<file path="config.mk">
export PLATFORM = ihp-sg13g2
export DESIGN_NAME = sync_fifo
export DESIGN_NICKNAME = d
export VERILOG_FILES = /design/src/rtl/sync_fifo.sv
export SDC_FILE = /design/constraint.sdc
export NUM_CORES = 1
export LEC_CHECK = 0
export ABC_AREA = 1
export BUFFER_PORTS_ARGS = -buffer_cell sg13g2_buf_2
export CAP_MARGIN = 20
export CORE_UTILIZATION = 35
export CTS_BUF_LIST = sg13g2_buf_4
export DETAILED_ROUTE_END_ITERATION = 10
export SLEW_MARGIN = 10
export SYNTH_ARGS = -nofsm -noshare
export SYNTH_HDL_FRONTEND = slang
export SYNTH_SLANG_ARGS = --single-unit
export TNS_END_PERCENT = 50
</file>
<file path="constraint.sdc">
create_clock -name clk -period 2.3 [get_ports clk]
set_input_delay 0.23 -clock clk [delete_from_list [all_inputs] [get_ports clk]]
set_output_delay 0.23 -clock clk [all_outputs]
set_load 0.02 [all_outputs]
</file>
<file path="src/rtl/sync_fifo.sv">
// Single-clock FIFO with registered read port and registered full/empty flags.
// Storage is a plain array. Separate read and write pointers wrap explicitly at
// DATA_DEPTH - 1, so the depth does not have to be a power of two.
//
// Request semantics: write/read are level requests sampled on each rising edge.
// A write is accepted only when full_flag is 0 before that edge, and a read only
// when empty_flag is 0. A rejected request has no effect at all.
// data_out changes only on an edge that accepts a read. It then shows the oldest
// stored word, so read latency is one edge.
module sync_fifo #(
    parameter int DATA_WITH  = 16,
    parameter int DATA_DEPTH = 32
) (
    input  logic                 clk,
    input  logic                 rst,
    input  logic                 write,
    input  logic                 read,
    input  logic [DATA_WITH-1:0] data_in,
    output logic                 empty_flag,
    output logic                 full_flag,
    output logic [DATA_WITH-1:0] data_out
);

    localparam int PTR_W = (DATA_DEPTH > 1) ? $clog2(DATA_DEPTH) : 1;
    localparam int CNT_W = $clog2(DATA_DEPTH) + 1;

    localparam logic [PTR_W-1:0] LAST_PTR  = PTR_W'(DATA_DEPTH - 1);
    localparam logic [CNT_W-1:0] FULL_CNT  = CNT_W'(DATA_DEPTH);
    localparam logic [CNT_W-1:0] ZERO_CNT  = '0;
    localparam logic [CNT_W-1:0] ONE_CNT   = CNT_W'(1);
    localparam logic [PTR_W-1:0] ONE_PTR   = PTR_W'(1);

    logic [DATA_WITH-1:0] mem [DATA_DEPTH];

    logic [PTR_W-1:0] wr_ptr;
    logic [PTR_W-1:0] rd_ptr;
    logic [CNT_W-1:0] count;

    logic             write_ok;
    logic             read_ok;
    logic [PTR_W-1:0] wr_ptr_next;
    logic [PTR_W-1:0] rd_ptr_next;
    logic [CNT_W-1:0] count_next;

    // Acceptance uses the registered flags. Next pointers wrap at the last entry.
    // The next count feeds both the count register and the flag registers.
    always_comb begin
        write_ok    = write & ~full_flag;
        read_ok     = read & ~empty_flag;
        wr_ptr_next = wr_ptr;
        rd_ptr_next = rd_ptr;
        count_next  = count;

        if (write_ok) begin
            wr_ptr_next = (wr_ptr == LAST_PTR) ? '0 : wr_ptr + ONE_PTR;
        end
        if (read_ok) begin
            rd_ptr_next = (rd_ptr == LAST_PTR) ? '0 : rd_ptr + ONE_PTR;
        end

        // A write and a read accepted on the same edge leave the occupancy unchanged.
        if (write_ok && !read_ok) begin
            count_next = count + ONE_CNT;
        end else if (read_ok && !write_ok) begin
            count_next = count - ONE_CNT;
        end
    end

    // Pointers, occupancy and flags. Reset discards the contents logically.
    always_ff @(posedge clk) begin
        if (rst) begin
            wr_ptr     <= '0;
            rd_ptr     <= '0;
            count      <= '0;
            empty_flag <= 1'b1;
            full_flag  <= 1'b0;
        end else begin
            wr_ptr     <= wr_ptr_next;
            rd_ptr     <= rd_ptr_next;
            count      <= count_next;
            empty_flag <= (count_next == ZERO_CNT);
            full_flag  <= (count_next == FULL_CNT);
        end
    end

    // Storage write. The array has no reset; stale entries are never read.
    always_ff @(posedge clk) begin
        if (!rst && write_ok) begin
            mem[wr_ptr] <= data_in;
        end
    end

    // Registered read port. It loads only on an accepted read and holds otherwise.
    always_ff @(posedge clk) begin
        if (rst) begin
            data_out <= '0;
        end else if (read_ok) begin
            data_out <= mem[rd_ptr];
        end
    end

endmodule

</file>
### Yosys cells after proc, flatten, opt, wreduce, memory -nomap -nowiden

Memories as Yosys holds them, arrays and structs flattened. A register that Yosys moved wholly into a read port is not among the register bits.
Index checks and enable logic that the tools add are counted.

* mux-type cells: 6
* reductions and logical operators: 7
* equality and inequality tests: 3
* add/sub/neg operators: 4
* bitwise gates (word level): 4

Operators by type and width (number)
* 6-bit two-way mux: 2
* 5-bit by 1-bit adder with 5-bit output, second input constant: 2
* 5-bit equality test, second input constant: 2
* 5-bit two-way mux: 2
* 6-bit by 1-bit adder with 6-bit output, second input constant: 1
* 6-bit equality test, second input constant: 1
* 6-bit logical NOT: 1
* 6-bit by 1-bit subtractor with 6-bit output, second input constant: 1
* 1-bit logical AND: 3
* 1-bit logical NOT: 3
* 1-bit AND: 2
* 1-bit two-way mux: 2
* 1-bit inverter: 2

* output and inout port bits: 18
* word-level logic and storage cells: 30
* memories: 1
* register bits: 18
* memory bits (writable): 512
* input port bits: 20

Memories
* mem: words 32, width 16, read ports 1, clocked after memory_dff 1, wr ports 1, line 33 `logic [DATA_WITH-1:0] mem [DATA_DEPTH];`

### Longest topological paths before layout

Gate-level depths: netlist (run 1).

* depth after elaboration: 7
* gate-level depth with buffers: 14
* mapped depth without buffers: 12

### Worst setup path before layout (run 1)

OpenSTA, ideal clock, no wires.

* path type: register to register
* from: register full_flag
* to: register full_flag
* path buffers: 1
* arrival time: 0.984 ns
* slack: 1.196 ns
* required time: 2.180 ns
* stages on the path, launching flop included: 10
* clock period less this slack: 1.104 ns
* library setup time: 0.120 ns
* cells stage by stage: dfrbpq_1 inv_2 nand2_2 buf_8 nand3_1 o21ai_1 xnor2_1 nand2_2 nor2_2 nor2b_2

* word-level cells in the longest chain between the ends: 7
* elaborated cells between the ends (all ways): 8
* classes of those cells: eq/ne: 1; mux: 2; bitwise: 2; reduce/logical: 3

RTL lines
* start, declared: line 20 `output logic full_flag,`
* start signal, assigned: line 82 `full_flag <= (count_next == FULL_CNT);`
* 1-bit inverter *: line 48 `write_ok = write & ~full_flag;`
* 1-bit AND *: line 48
* 1-bit logical NOT: line 64 `end else if (read_ok && !write_ok) begin`
* 1-bit logical AND: line 64
* 6-bit two-way mux: line 64
* 6-bit two-way mux *: line 62 `if (write_ok && !read_ok) begin`
* 6-bit equality test *: line 82

Mark *: on every way between the ends. The rest lies on a longest branch, timed or not.
A chain may end at the register's enable or synchronous reset.

==> metrics.md, run 1 <==
| Metric | Value |
|---|---|
| Status | `finished with violations` |
| Failing checks | `fanout limit` |
| Final setup viols | `0` |
| Antenna Nets Post-Route | `0` |
| Total GRT Usage | `~8%` |
| Most common library cell in the layout ignoring fill and taps | `nand2_1` |
| Core Region | `approximately 140000 µm²` |
| Largest net degree at the start of global routing | `17` |
| Crit. End Element | `flop` |
| Setup TNS Final | `0 ps` |
| Initial drt markers | `about 1.1k` |
| Setup CP Type | `flop to flop` |
| Std cell rows | `99` |
| CTS tree | `built` |
| Mapped cell area | `roughly 50000 µm²` |
| CTS buffer count | `between 100 and 150` |
| P_leak | `5.46 µW` |
| Tap Cells | `0` |
| Crit path largest cell delay | `320 ps` |
| WP buf/inv | `2` |
| Slowest cell on crit path | `dfrbpq_1` |
| Max Buffers Root-to-Sink | `3` |
| Placer congestion estimate | `approximately 0.47` |
| WP depth | `10` |
| Final WS setup | `just under 500 ps` |
| Critical Path, Cell by Cell | `buf_1 -> nand2_2 -> buf_2 -> nor2b_1 -> nor2_1 -> nand2_1 -> nand3_1 -> nand3_1 -> nand2_1 -> a21oi_1` |
| Max-Slew Margin vs Limit | `between 80% and 90%` |
| Unrepaired setup endpoints after global routing | `false` |
| Clock Pin Slew Worst Setup and Hold Paths | `50 ps` |
| Die area | `about 170000 µm²` |
| Worst r2r path cells | `10` |
| Floorplan die height | `approximately 410 µm` |
| Detail-routed net length per standard cell | `25.8 µm` |
| Number of I/O pins | `38` |
| WL Metal4 | `roughly 2700 µm` |
| Post-Syn Instances | `3176` |
| WP data arrival | `roughly 2200 ps` |
| Area delta synth->final | `12.3%` |
| Antenna Diode Count | `0` |
| Total Wirelength | `between 100000 and 150000 µm` |
| WP data required | `roughly 2700 ps` |
| Max Cap Viol | `0` |
| Most frequent cells in the layout | `nand2_1, dfrbpq_1, tiehi, o21ai_1, buf_1` |
| CTS Sinks | `546` |
| Drt first pass iters | `5` |
| Final period util | `around four fifths` |
| Post-place setup slack | `a little under 500 ps` |
| Drt drc | `0` |
| Worst Tran Pin Value | `approximately 420 ps` |
| Crit path time final | `between 1500 and 2000 ps` |
| Peak VDD IR | `~10 mV` |
| Reg2reg setup slack | `just under 500 ps` |
| CTS H-tree depth | `4` |
| Metal2 WL | `51500 µm` |
| Gr ovfl total | `0` |
| Vias in the first global route | `roughly 22k` |
| Root Driver | `buf_4` |
| DIE WIDTH | `between 400 and 500 µm` |
| Port buffer count | `37` |
| Share of layout cells above drive strength 1 | `under 10%` |
| Main synth FF type | `dfrbpq_1` |
| Min-Delay Path Class | `input pin to flop` |
| # nets final | `roughly 4k` |
| Initial antenna violation count | `1` |
| PD cells | `363 nW/µm²` |
| Post-DP HPWL | `81200 µm` |
| Post-CTS Setup Bufs | `0` |
| Cell variety after synth | `27` |
| Ys Warns | `1` |
| Hold Path Stages | `3` |
| Yosys reg bits | `546` |
| Slew Viols, Final | `0` |
| CP delay by family, top | `simple AND/OR/NAND/NOR gates` |
| Vias per Instance | `5.52` |
| First-pass GRT wire length | `158000 µm` |
| Crit start category | `flop` |
| Max Clock Skew | `about 22 ps` |
| Max Fclk | `around 0.55 GHz` |
| Routed wl Metal3 | `just over 50000 µm` |
| Syn avg cell area | `around 16 µm²` |
| Worst-Skew Late Latency | `around 550 ps` |
| Via count | `~22k` |
| CP Max Fanout | `8` |
| Initial Utilization | `35.2%` |
| Final Hold Fails | `0` |
| Seq/Total Area, Yosys | `a little over half` |
| Max-fanout violation count | `1` |
==> report_power, final <==
part	internal (µW)	switching [µW]
clock network	2150	2450
registers	13400	186
logic	661	1310
total	16200	3950
==> per-stage QoR <==
step | hold WS, ps | util [%] | std cells | total power [µW] | cell area (µm²)
after floorplan | 265 | - | 3721 | 15100 | 53400
after global placement | 275 | 37.8 | 3870 | 15700 | 53100
after detailed placement | 279 | 37.8 | 3870 | 15700 | 53100
after CTS | 1.61 | 39.5 | 4063 | 20200 | 55500
after global routing | 13.5 | 39.6 | 4069 | 20900 | 55600
final | 60.4 | 39.6 | 4069 | 20200 | 55600
==> flip-flops by register name, summed over array words and instances (netlist names) <==
name,cells
empty_flag,1
data_out,16
mem,512
wr_ptr,5
count,6
rd_ptr,5
full_flag,1
==> cell usage after synthesis (21+ instances only) <==
| master | number | area (µm²) |
|---|---|---|
| inv_1 | 137 | 746 |
| nand2b_1 | 137 | 1240 |
| buf_4 | 81 | 1180 |
| o21ai_1 | 530 | 4810 |
| buf_8 | 48 | 1130 |
| dfrbpq_1 | 546 | 26700 |
| nand3_1 | 295 | 2680 |
| nand2_1 | 880 | 6390 |
| buf_1 | 69 | 501 |
| nor3_1 | 21 | 191 |
| buf_2 | 97 | 880 |
| nor2_1 | 97 | 704 |
| nor2b_1 | 76 | 689 |
| a21oi_1 | 112 | 1020 |
==> final timing paths <==
path	start	endpoint
max reg2reg	rd_ptr[1]	data_out[7]
min reg2reg	mem[17][10]	mem[17][10]
min	data_in[10]	mem[10][10]
max	rd_ptr[1]	data_out[7]
==> area by class of cell <==
cell class / count / area, µm²
Tie cell: 546 / 3960
Inverter: 144 / 804
Multi-Input combinational cell: 2190 / 18200
Timing Repair Buffer: 456 / 3590
Clock inverter: 58 / 361
Fill cell: 9000 / 84900
Clock buffer: 129 / 1870
Sequential cell: 546 / 26700
==> worst min-delay path: stages <==
cell	delay [ps]
buf_2	60
inv_1	180
o21ai_1	100
==> what timing repair did <==
action / CTS / global route
hold buffers: 6 / 6
hold endpoints to repair: 10 / 15
gates resized for setup: 0 / 0
==> kinds of logic after synthesis <==
logic type / Yosys count / synth area share [%]
other cells: 1 / 0.0147
xor+xnor: 6 / 0.176
compound gates: 648 / 11.9
buf+inv: 439 / 9.08
flops: 546 / 54.1
simple gates: 1536 / 24.8
==> layer usage <==
metal	up-vias	share of wire, %	track usage (%)
Metal5	-	0.026	0
Metal4	4	2.5	0.0418
Metal3	368	48	14.2
Metal2	10214	49	17.9
Metal1	11881	-	-
Power figures use the tool's default switching activity.
==> inputs of run 2 (changes only) <==
clock period = 1.5 ns   (was 2.3 ns; I/O delays follow)
==> run 2 against run 1 <==
Die area unchanged. Maximum frequency is 28% higher. Sequential cell count did not move. Hold slack lost 0.69 ps. The run still ends with fanout limit unresolved. Non-clock buffer count up 92. Largest power group unchanged. Register-to-register slack worse by 410 ps. Via count grew 2.6%. Core utilization up 1.6 points. Global-route usage rose by 0.36 points. Cell area increased by 4.1%.
==> metrics.md, run 2 (synthesis results as in run 1) <==
| Metric | Value |
|---|---|
| Std cell rows | `99 (unchanged)` |
| Max Buffers Root-to-Sink | `3 (unchanged)` |
| Slew Viols, Final | `0 (unchanged)` |
| Max-fanout violation count | `1 (unchanged)` |
| CTS H-tree depth | `4 (unchanged)` |
| Core Region | `140000 µm² (unchanged)` |
| Register Area | `26800 µm² (about the same)` |
| Drt drc | `0 (unchanged)` |
| Biggest regs | `mem x512, data_out x16, count x6` |
| Min-Delay Path Class | `input pin to flop` |
| Placer congestion estimate | `0.474 (+0.15%)` |
| Max FFs per register | `512 (unchanged)` |
| Drt first pass iters | `5 (unchanged)` |
| Area delta synth->final | `16.9%` |
| Max Cap Viol | `0 (unchanged)` |
| Final Hold Fails | `0 (unchanged)` |
| Final period util | `94.1% (+16 points)` |
| Via count | `23.1k (+2.6%)` |
| Gr ovfl total | `0 (unchanged)` |
| P_leak | `5.39 µW (-1.4%)` |
| Most common library cell in the layout ignoring fill and taps | `nand2_1` |
| Setup CP Type | `flop to flop` |
| Port buffer count | `37 (unchanged)` |
| Worst-Skew Late Latency | `560 ps (about the same)` |
| Fin cells | `4174 (+2.6%)` |
| Setup TNS Final | `0 ps (unchanged)` |
| Crit path time final | `1410 ps (-393 ps)` |
| Post-DP HPWL | `84100 µm (+3.5%)` |
| CTS tree | `built` |
| Share of layout cells above drive strength 1 | `10.6% (+4.5 points)` |
| Max Clock Skew | `29.6 ps (+7.44 ps)` |
| Inst Count DP | `3952 (+2.1%)` |
| Most frequent cells in the layout | `nand2_1, tiehi, dfrbpq_1, o21ai_1, nand3_1` |
| Antenna Nets Post-Route | `0 (unchanged)` |
| Finished Core Util | `41.2% (+1.6 points)` |
| Crit start category | `flop` |
| Initial Utilization | `35.2% (unchanged)` |
| Die area | `169000 µm² (unchanged)` |
| # nets final | `4111 (+2.3%)` |
| Vias per Instance | `5.52 (about the same)` |
| Final setup viols | `0 (unchanged)` |
| Max Fclk | `0.709 GHz (+28%)` |
| Max-Slew Margin vs Limit | `84.6% (+1.5 points)` |
| Hold path startpoint | `data_in[11]` |
| Post-place setup slack | `-29.2 ps (-520 ps)` |
| Worst Tran Pin Value | `385 ps (-38.2 ps)` |
| Final WS setup | `89.2 ps (-407 ps)` |
| Initial antenna violation count | `2 (+1)` |
| Total Wirelength | `110000 µm (+4.6%)` |
| Status | `finished with violations` |
| Floorplan die height | `411 µm (unchanged)` |
| PD cells | `545 nW/µm² (+50%)` |
| Tap Cells | `0 (unchanged)` |
| Total GRT Usage | `8.32% (+0.36 points)` |
| WP data required | `1920 ps (-790 ps)` |
| Root Driver | `buf_4` |
| CTS buffer count | `115 (unchanged)` |
| WP data arrival | `1830 ps (-390 ps)` |
| WHS | `59.7 ps (-0.692 ps)` |
| Fill count | `8810 (-2.1%)` |
| Crit. End Element | `flop` |
| Worst Setup SP | `rd_ptr[0]` |
| Multi-input gate area | `18300 µm² (+0.24%)` |
| Initial drt markers | `1317 (+24%)` |
| Peak VDD IR | `20.1 mV (+94%)` |
| Largest net degree at the start of global routing | `17 (unchanged)` |
| CP Max Fanout | `5 (-3)` |
| First-pass GRT wire length | `165000 µm (+4.1%)` |
| RR Startpoint | `rd_ptr[0]` |
| Vias in the first global route | `22.9k (+1.9%)` |
| Antenna Diode Count | `0 (unchanged)` |
| Failing checks | `fanout limit` |
| DIE WIDTH | `411 µm (unchanged)` |
| Detail-routed net length per standard cell | `26.4 µm (+2.0%)` |
| CTS Sinks | `546 (unchanged)` |
| Largest reg by FF count | `mem` |
| Number of I/O pins | `38 (unchanged)` |
| Clock Pin Slew Worst Setup and Hold Paths | `50 ps (about the same)` |
| Unrepaired setup endpoints after global routing | `true` |
## run 2: metal layers
| layer | share of wire [%] | global-route usage, % | routed length, µm | vias to the layer above |
|---|---|---|---|---|
| Metal1 | - | - | - | 12080 |
| Metal2 | 48 | 18.8 | 53200 | 10501 |
| Metal3 | 48 | 14.7 | 52900 | 467 |
| Metal4 | 3.2 | 0.103 | 3540 | 11 |
| Metal5 | 0.28 | 0.0639 | 307 | - |
## run 2: repair_timing
| item | CTS | global route |
|---|---|---|
| endpoints found under the setup margin | 5 | 38 |
| resized for setup | 3 | 34 |
| setup buffers | 0 | 6 |
| pin swaps | 0 | 10 |
| hold endpoints to repair | 36 | 8 |
| hold buffers | 12 | 4 |
## run 2: stage by stage
step | power, µW | instance area [µm²]
after floorplan | 23200 | 53400
after global placement | 24400 | 55000
after detailed placement | 24500 | 55000
after CTS | 31400 | 57500
after global routing | 32600 | 57800
final | 31500 | 57800
## run 2: worst max-delay path: stages (launching register included)
cell and delay, ps:
dfrbpq_2 220, buf_4 120, buf_2 120, buf_1 140
a21oi_1 90, o21ai_1 50, nand3_1 160, nand2_1 70
nand2_1 110, nand2_1 50, nand2_1 50, nor2b_1 60
nor2b_1 30
## run 2: worst paths after layout
path / depth (start not counted) / endpoint / slack, ps
max: 12 / data_out[8] / 90
min: 3 / mem[24][11] / 60
max reg2reg: 12 / data_out[8] / 90
min reg2reg: 2 / mem[21][11] / 290
## run 2: layout make-up
| class | instances | area share [%] |
|---|---|---|
| clock inverters | 71 | 0.756 |
| repair buffers | 548 | 9.92 |
| clock buffers | 129 | 3.24 |
| tie cells | 546 | 6.85 |
| inverters | 144 | 1.39 |
| multi-input cells | 2190 | 31.6 |
| flip-flops and latches | 546 | 46.2 |
## run 2: where the power goes
part	switching, µW	internal, µW
logic	2130	1320
registers	298	20600
clock network	3850	3320
